$ cat src/rtl/imm_splitter_pkg.sv
// Shared constants and FSM state type for the immediate splitter and the
// datapath sign extender it mirrors.
package imm_splitter_pkg;

    localparam int DATA_W = 8;
    localparam int IMM_W  = 3;
    localparam int NCHUNK = (DATA_W + IMM_W - 1) / IMM_W;
    localparam int EXT_W  = NCHUNK * IMM_W;
    localparam int CNT_W  = $clog2(NCHUNK + 1);

    typedef enum logic {
        IDLE = 1'b0,
        EMIT = 1'b1
    } state_e;

endpackage

$ cat src/rtl/imm_splitter_len_calc.sv
// imm_len_calc: number of IMM_W-bit chunks needed to rebuild a signed value
// (smallest k whose k*IMM_W-bit signed range contains the value).
module imm_len_calc #(
    parameter int DATA_W = imm_splitter_pkg::DATA_W,
    parameter int IMM_W  = imm_splitter_pkg::IMM_W,
    localparam int NCHUNK = (DATA_W + IMM_W - 1) / IMM_W,
    localparam int EXT_W  = NCHUNK * IMM_W,
    localparam int CNT_W  = $clog2(NCHUNK + 1)
) (
    input  logic [DATA_W-1:0] value,
    output logic [CNT_W-1:0]  n
);

    logic signed [EXT_W-1:0] ext;
    logic signed [EXT_W-1:0] upper;

    always_comb begin
        ext   = EXT_W'($signed(value));
        upper = '0;
        n     = CNT_W'(NCHUNK);
        // descending scan so the smallest fitting width wins
        for (int k = NCHUNK - 1; k >= 1; k--) begin
            upper = ext >>> (k * IMM_W - 1);
            if ((upper == '0) || (upper == '1)) begin
                n = CNT_W'(k);
            end
        end
    end

endmodule

$ cat src/rtl/imm_splitter.sv
// Splits a signed value into the shortest MSB-first run of IMM_W-bit chunks.
// Optional IMM_SPLIT_STATS_EN adds saturating value/chunk handshake counters.
module imm_splitter #(
    parameter int DATA_W = imm_splitter_pkg::DATA_W,
    parameter int IMM_W  = imm_splitter_pkg::IMM_W
) (
    input  logic              clk,
    input  logic              rst_n,
    input  logic              in_valid,
    output logic              in_ready,
    input  logic [DATA_W-1:0] in_data,
    output logic              out_valid,
    input  logic              out_ready,
    output logic [IMM_W-1:0]  out_imm,
    output logic              out_first,
    output logic              out_last
`ifdef IMM_SPLIT_STATS_EN
    ,
    output logic [15:0]       stat_values,
    output logic [15:0]       stat_chunks
`endif
);

    // state | meaning
    // IDLE  | waiting for a value, in_ready=1
    // EMIT  | presenting chunk idx, count down to 0

    import imm_splitter_pkg::*;

    localparam int NCHUNK = (DATA_W + IMM_W - 1) / IMM_W;
    localparam int EXT_W  = NCHUNK * IMM_W;
    localparam int CNT_W  = $clog2(NCHUNK + 1);

    state_e               state_q, state_d;
    logic [EXT_W-1:0]     ext_q, ext_d;
    logic [CNT_W-1:0]     idx_q, idx_d;
    logic [CNT_W-1:0]     len;
    logic [IMM_W-1:0]     imm_d;
    logic                 valid_d, first_d, last_d;
    logic                 accept, chunk_done;
    logic signed [EXT_W-1:0] ext_in;

    imm_len_calc #(
        .DATA_W (DATA_W),
        .IMM_W  (IMM_W)
    ) u_len (
        .value (in_data),
        .n     (len)
    );

    function automatic logic [IMM_W-1:0] chunk_at(input logic [EXT_W-1:0] e,
                                                  input logic [CNT_W-1:0] i);
        logic [IMM_W-1:0] c;
        c = '0;
        for (int k = 0; k < NCHUNK; k++) begin
            if (i == CNT_W'(k)) begin
                c = e[k*IMM_W +: IMM_W];
            end
        end
        return c;
    endfunction

    assign ext_in     = EXT_W'($signed(in_data));
    assign in_ready   = (state_q == IDLE);
    assign accept     = in_valid && in_ready;
    assign chunk_done = out_valid && out_ready;

    always_comb begin
        state_d = state_q;
        ext_d   = ext_q;
        idx_d   = idx_q;
        imm_d   = out_imm;
        valid_d = out_valid;
        first_d = out_first;
        last_d  = out_last;
        case (state_q)
            IDLE: begin
                if (accept) begin
                    ext_d   = ext_in;
                    idx_d   = len - CNT_W'(1);
                    imm_d   = chunk_at(ext_in, len - CNT_W'(1));
                    valid_d = 1'b1;
                    first_d = 1'b1;
                    last_d  = (len == CNT_W'(1));
                    state_d = EMIT;
                end
            end
            EMIT: begin
                if (chunk_done) begin
                    if (idx_q == '0) begin
                        valid_d = 1'b0;
                        imm_d   = '0;
                        first_d = 1'b0;
                        last_d  = 1'b0;
                        state_d = IDLE;
                    end else begin
                        idx_d   = idx_q - CNT_W'(1);
                        imm_d   = chunk_at(ext_q, idx_q - CNT_W'(1));
                        first_d = 1'b0;
                        last_d  = (idx_q == CNT_W'(1));
                    end
                end
            end
            default: begin
                state_d = IDLE;
                valid_d = 1'b0;
            end
        endcase
    end

    always_ff @(posedge clk or negedge rst_n) begin
        if (!rst_n) begin
            state_q <= IDLE;
        end else begin
            state_q <= state_d;
        end
    end

    always_ff @(posedge clk or negedge rst_n) begin
        if (!rst_n) begin
            ext_q     <= '0;
            idx_q     <= '0;
            out_imm   <= '0;
            out_valid <= 1'b0;
            out_first <= 1'b0;
            out_last  <= 1'b0;
        end else begin
            ext_q     <= ext_d;
            idx_q     <= idx_d;
            out_imm   <= imm_d;
            out_valid <= valid_d;
            out_first <= first_d;
            out_last  <= last_d;
        end
    end

`ifdef IMM_SPLIT_STATS_EN
    always_ff @(posedge clk or negedge rst_n) begin
        if (!rst_n) begin
            stat_values <= '0;
            stat_chunks <= '0;
        end else begin
            if (accept && (stat_values != 16'hFFFF)) begin
                stat_values <= stat_values + 16'd1;
            end
            if (chunk_done && (stat_chunks != 16'hFFFF)) begin
                stat_chunks <= stat_chunks + 16'd1;
            end
        end
    end
`endif

endmodule

$ cat config.mk
export PLATFORM = asap7
export DESIGN_NAME = imm_splitter
export DESIGN_NICKNAME = d
export VERILOG_FILES = /design/src/rtl/imm_splitter_pkg.sv /design/src/rtl/imm_splitter_len_calc.sv /design/src/rtl/imm_splitter.sv
export SDC_FILE = /design/constraint.sdc
export NUM_CORES = 1
export LEC_CHECK = 0
export BUFFER_PORTS_ARGS = -buffer_cell BUFx2_ASAP7_75t_R
export CAP_MARGIN = 0
export CORE_MARGIN = 1.2
export CORE_UTILIZATION = 55
export CORNER = TC
export CTS_BUF_LIST = BUFx8_ASAP7_75t_R BUFx16f_ASAP7_75t_R
export DETAILED_ROUTE_END_ITERATION = 12
export PLACE_DENSITY = 0.8
export REMOVE_ABC_BUFFERS = 1
export SYNTH_ARGS = -nofsm -noshare
export SYNTH_HDL_FRONTEND = slang
export SYNTH_SLANG_ARGS = --single-unit
export TNS_END_PERCENT = 30
$ cat constraint.sdc
# times in ps, capacitances in fF
create_clock -name clk -period 640 [get_ports clk]
set_clock_uncertainty 15 [all_clocks]
set_input_delay 96 -clock clk [delete_from_list [all_inputs] [get_ports clk]]
set_output_delay 96 -clock clk [all_outputs]
set_load 2 [all_outputs]
==> results of run 1 <==
stage by stage:
| step | instances | cell area [µm²] | power, mW |
|---|---|---|---|
| 2_1_floorplan | 118 | 14.57 | 0.09675 |
| 3_3_place_gp | 172 | 16.93 | 0.1083 |
| 3_5_place_dp | 172 | 16.93 | 0.1089 |
| 4_1_cts | 176 | 17.50 | 0.1349 |
| 5_1_grt | 176 | 17.50 | 0.1400 |
| 6_report | 176 | 17.50 | 0.1344 |
synth_stat cells:
cell type	n
INVx1	19
DFFASRHQNx1	17
AO21x1	13
NOR2x1	9
AND3x1	7
AND2x2	5
OA21x2	5
AO221x1	4
NAND2x1	3
OR3x1	3
AO32x1	2
AOI21x1	2
BUFx2	2
OA211x2	2
OAI21x1	2
AND3x2	1
AND4x1	1
AOI211x1	1
BUFx16f	1
BUFx4f	1
BUFx6f	1
NAND2x2	1
NOR3x1	1
OA22x2	1
OR2x2	1
OR4x1	1
TIEHIx1	1
logic make-up after synthesis:
logic type | count (synthesis) | synth area share [%]
and+or+nand+nor | 33 | 20.98
other | 1 | 0.2997
DFF | 17 | 44.16
buffers and inverters | 24 | 10.69
AOI/OAI and AO/OA | 32 | 23.88
path summary, 6_finish.rpt:
kind	end	startpoint	slack (ps)
max	in_ready	state_q$_DFF_PN0_	321
min	ext_q[7]$_DFFE_PN0P_	ext_q[7]$_DFFE_PN0P_	44
max reg2reg	idx_q[0]$_DFFE_PN0P_	state_q$_DFF_PN0_	345
min reg2reg	ext_q[7]$_DFFE_PN0P_	ext_q[7]$_DFFE_PN0P_	44
max in group asynchronous	ext_q[1]$_DFFE_PN0P_	rst_n	547
min in group asynchronous	out_last$_DFFE_PN0P_	rst_n	45
layout make-up:
| class | instances | share of cell area, % |
|---|---|---|
| clock buffers | 3 | 3.000 |
| clock inverters | 1 | 0.2500 |
| inverters | 19 | 4.750 |
| multi-input cells | 65 | 37.42 |
| flip-flops and latches | 17 | 36.83 |
| well taps | 36 | 6.000 |
| tie cells | 17 | 4.250 |
| repair buffers | 18 | 7.500 |
registers in the layout, summed over array words and instances (netlist names):
register / cells
state_q: 1
out_last: 1
out_valid: 1
ext_q: 8
out_imm: 3
idx_q: 2
out_first: 1
per-layer routing:
layer,part of all wire (%),vias to the layer above
M1,-,408
M2,39,537
M3,47,70
M4,12,8
M5,2.0,0
M6,0,0
M7,0,-
cells in the final DEF, fill, tap and decap left out:
| cell | synthesis | layout |
|---|---|---|
| OR2x2 | 1 | 1 |
| OA22x2 | 1 | 1 |
| OR3x1 | 3 | 3 |
| AOI211x1 | 1 | 1 |
| BUFx8 | 0 | 3 |
| BUFx2 | 2 | 18 |
| AO221x1 | 4 | 4 |
| NAND2x2 | 1 | 1 |
| AND4x1 | 1 | 1 |
| OR4x1 | 1 | 1 |
| OA21x2 | 5 | 5 |
| DFFASRHQNx1 | 17 | 17 |
| NOR3x1 | 1 | 1 |
| TIEHIx1 | 1 | 17 |
| NOR2x1 | 9 | 9 |
| OAI21x1 | 2 | 2 |
| OA211x2 | 2 | 2 |
| AOI21x1 | 2 | 2 |
| AND3x1 | 7 | 7 |
| AO21x1 | 13 | 13 |
| AND2x2 | 5 | 5 |
| NAND2x1 | 3 | 3 |
| AO32x1 | 2 | 2 |
| INVx1 | 19 | 20 |
| AND3x2 | 1 | 1 |
power by group:
part / internal, mW / leakage [nW] / switching (mW)
clock network: 0.0162 / 0.742 / 0.0101
logic: 0.0265 / 7.84 / 0.0234
registers: 0.0488 / 2.98 / 0.00951
total: 0.0914 / 11.6 / 0.0430
==> impl_metrics.csv, run 1 <==
group,metric,value,unit
sta,worstMarginPinSlew,144.2,ps
global_route,grtUsageTotal,5.779,%
global_route,grt_max_degree,20,
pwr,ir_drop,3.658,mV
yosys,synth_cell_type_count,27,
floorplanning,num_rows,18,
finish,drive_above_1_share,26.43,%
min_path,hold_depth,1,
critical_path,crit_path_end_kind,"primary output",
floorplanning,coreArea,24.67,µm²
clock_tree,cts_setup_buffers,0,
placement,dp_hpwl,195.7,µm
critical_path,cp.depth,1,
sta,finalSetupTns,0,ps
floorplanning,die_area,57.02,µm²
finish,fill_cells,139,
critical_path,required,529,ps
status,status,"finished, final reports clean",
yosys,ys_seq_area_share,44.16,%
yosys,avgSynthCellArea,0.1364,µm²
route,routed_wl,254,µm
critical_path,path_cells,"BUFx2",
clock_tree,path_clk_slew,14,ps
clock_tree,cts_tree,"built",
clock_tree,cts_resized,0,
min_path,min_path_type,"flop to flop",
sta,period_minus_slack,318.6,ps
clock_tree,cts.root.buffer_cell,"BUFx8",
critical_path,cp_max_fo,19,
clock_tree,htree_levels,1,
placement,placement.io_buffers,18,
sta,setup_viol,0,
yosys,synth_top_area_share,44.16,%
finish,ff_latch_area,6.444,µm²
clock_tree,clkLatencyLatePin,43,ps
sta,hold_ws,44.44,ps
route,routed-wl-m4,31,µm
clock_tree,cts_buffers,3,
route,dr.pass1.iters,3,
route,drc_errors,0,
critical_path,arrival,208,ps
critical_path,path_class,"flop to primary output",
finish,utilization,70.92,%
global_route,m2_usage,13.98,%
critical_path,cpPeakStageDelay,117,ps
critical_path,cp.buffers_inverters,1,
route,wl_m2,98,µm
yosys,synthesis.area,14.60,µm²
global_route,grt_pass1_vias,960,
route,wl_m3,119,µm
route,vias,1023,
clock_tree,clock-sinks,17,
finish,area_growth_syn_to_layout,19.88,%
sta,grt_setup_unrepaired,"false",
sta,worst_slack,321.4,ps
sta,hold_viol,0,
global_route,use_m4,1.938,%
sta,relSlewSlack,54.93,%
run,max_cap_viol_count,0,
route,viasPerCell,5.813,
yosys,yosys-top-cells-area,"DFFASRHQNx1 44%, AO21x1 7.8%, INVx1 5.7%",
route,ant_nets,0,
finish,nNetsFinal,153,
yosys,syn_inst,107,
global_route,overflow,0,
global_route,busiest_layer,"M2",
floorplanning,die_y,7.551,µm
finish,multi_input_area,6.546,µm²
critical_path,critical-path-top-delay-family,"flip-flops",
pwr,p_leak,11.57,nW
clock_tree,clockBufferDepth,2,
route,drtIter0Drc,11,
yosys,synth-seq-cells,17,
floorplanning,top_level_ports,19,
global_route,grt_pass1_wl,437,µm
route,wl_per_cell,1.443,µm
floorplanning,die_x,7.551,µm
pwr,power.density,7684,nW/µm²
global_route,use_m3,10.49,%
sta,drv_slew,0,
critical_path,r2r_cells,4,
yosys,synth_top_area_cell,"DFFASRHQNx1",
clock_tree,cts_hold_buffers,0,
placement,place_ws,333.4,ps
yosys,ys_warn_count,1,
floorplanning,start_util,59.16,%
placement,gp_congestion,0.4779,
critical_path,start_kind,"flop",
sta,min_period_over_period,49.78,%
critical_path,crit_path_top_delay_cell,"DFFASRHQNx1",
sta,timing.fmax,3139,MHz
finish,antenna_cells,0,
(Power assumes the default switching activity.)
==> run 2, diff against run 1 <==
clock period = 310 ps   (was 640 ps; I/O delays follow)
==> impl_metrics.csv, run 2 (synthesized netlist as in run 1, its figures left out) <==
group,metric,value,unit
clock_tree,path_clk_slew,14,ps
global_route,grt_pass1_vias,1021,
placement,dp_hpwl,201.9,µm
sta,period_minus_slack,246.7,ps
finish,drive_above_1_share,27.46,%
floorplanning,num_rows,18,
clock_tree,clockBufferDepth,2,
route,ant_nets,0,
global_route,grt_pass1_wl,465,µm
floorplanning,die_y,7.551,µm
route,drtIter0Drc,22,
clock_tree,cts_setup_buffers,0,
placement,gp_congestion,0.4663,
sta,drv_slew,0,
sta,relSlewSlack,76.16,%
critical_path,cpPeakStageDelay,86,ps
sta,hold_ws,10.20,ps
finish,nNetsFinal,155,
clock_tree,cts.root.buffer_cell,"BUFx8",
global_route,grt_max_degree,18,
global_route,grtUsageTotal,6.250,%
critical_path,cp_max_fo,8,
pwr,power.density,15790,nW/µm²
route,viasPerCell,6.017,
finish,mostFrequentLayoutCell,"INVx1",
finish,largest_register_ffs,8,
route,wl_per_cell,1.511,µm
floorplanning,die_x,7.551,µm
status,status,"finished, final reports clean",
sta,timing.fmax,4053,MHz
critical_path,r2r_cells,4,
finish,regMostFlops,"ext_q",
sta,setup_viol,0,
route,vias,1071,
route,dr.pass1.iters,3,
critical_path,r2r-end,"out_imm[0]$_DFFE_PN0P_",
critical_path,crit_path_end_kind,"flop",
floorplanning,top_level_ports,19,
floorplanning,die_area,57.02,µm²
sta,min_period_over_period,79.59,%
critical_path,r2r-start,"state_q$_DFF_PN0_",
run,max_cap_viol_count,0,
finish,layout_common_cells,"20 x INVx1, 19 x BUFx2, 17 x DFFASRHQNx1, 17 x TIEHIx1, 13 x AO21x1",
critical_path,crit_path_top_delay_cell,"DFFASRHQNx1",
critical_path,arrival,259,ps
sta,worstMarginPinSlew,76.27,ps
critical_path,path_class,"flop to flop",
route,drc_errors,0,
sta,hold_viol,0,
min_path,min_path_type,"input port to async pin",
finish,area_growth_syn_to_layout,20.98,%
sta,grt_setup_unrepaired,"false",
clock_tree,cts_tree,"built",
pwr,ir_drop,7.039,mV
critical_path,required,322,ps
clock_tree,clock-sinks,17,
finish,top_regs,"ext_q (8), out_imm (3), idx_q (2)",
route,routed_wl,269,µm
critical_path,start_kind,"flop",
sta,finalSetupTns,0,ps
finish,antenna_cells,0,
clock_tree,cts_buffers,3,
pwr,p_leak,11.84,nW
critical_path,path_cells,"OR3x1 > AND2x2 > NAND2x1 > OA211x2",
clock_tree,clkLatencyLatePin,44,ps
clock_tree,htree_levels,1,
floorplanning,start_util,59.16,%
critical_path,r2r_setup_slack,63,ps
global_route,overflow,0,
placement,placement.io_buffers,18,
floorplanning,coreArea,24.67,µm²
==> run 2: changes by cell type in the layout (fill, tap and decap cells not counted), sizes merged <==
cell	change
BUF	+2
==> run 2: worst max-delay path by stage <==
stage	from	endpoint	slack (ps)	cells after the start
2_1_floorplan	state_q$_DFF_PN0_	idx_q[0]$_DFFE_PN0P_	34	4
3_3_place_gp	in_data[6]	out_imm[0]$_DFFE_PN0P_	58	6
3_5_place_dp	in_data[6]	out_imm[0]$_DFFE_PN0P_	55	6
4_1_cts	state_q$_DFF_PN0_	out_imm[0]$_DFFE_PN0P_	63	4
5_1_grt	state_q$_DFF_PN0_	idx_q[0]$_DFFE_PN0P_	54	4
6_report	state_q$_DFF_PN0_	out_imm[0]$_DFFE_PN0P_	63	4
==> run 2: timing repair <==
| action | in CTS | in global routing |
|---|---|---|
| endpoints found under the hold margin | 17 | 0 |
| hold buffers | 1 | 0 |
| gates resized for setup | 0 | 0 |
==> run 2: final cells by class <==
type | instances | area [µm²]
sequential | 17 | 6.444
inverter | 19 | 0.8311
timing repair buffer | 20 | 1.473
clock buffer | 3 | 0.5249
multi-input combinational | 65 | 6.546
clock inverter | 1 | 0.04374
fill | 138 | 7.013
tap | 36 | 1.050
tie | 17 | 0.7436
==> run 2: layer usage <==
| metal | up-vias | wire length (µm) | global-route usage, % |
|---|---|---|---|
| M1 | 412 | - | - |
| M2 | 568 | 92 | 13.80 |
| M3 | 80 | 129 | 11.58 |
| M4 | 11 | 36 | 2.584 |
| M5 | 0 | 10 | 2.796 |
| M6 | 0 | 0 | 0 |
| M7 | - | 0 | 0 |
==> run 2: worst max-delay path, delay by kind of cell, from the launching register on <==
kind,cells,cell delay (ps)
simple gates,3,99
flops,1,86
compound gates,1,28
==> run 2: power by group <==
part / leakage [nW] / switching (mW) / internal (mW)
Clock: 0.742 / 0.0215 / 0.0335
Combinational: 8.11 / 0.0487 / 0.0548
Sequential: 2.98 / 0.0197 / 0.101
Total: 11.8 / 0.0899 / 0.189
==> run 2: per-stage QoR <==
stage | instances | utilization, % | worst slack [ps] | area, µm² | power, mW
6_report | 178 | 71.57 | 63.26 | 17.66 | 0.2789
3_5_place_dp | 173 | 68.97 | 54.99 | 17.01 | 0.2253
2_1_floorplan | 118 | - | 34.05 | 14.57 | 0.1997
4_1_cts | 178 | 71.57 | 63.02 | 17.66 | 0.2797
3_3_place_gp | 173 | 68.97 | 58.25 | 17.01 | 0.2237
5_1_grt | 178 | 71.57 | 54.15 | 17.66 | 0.2906
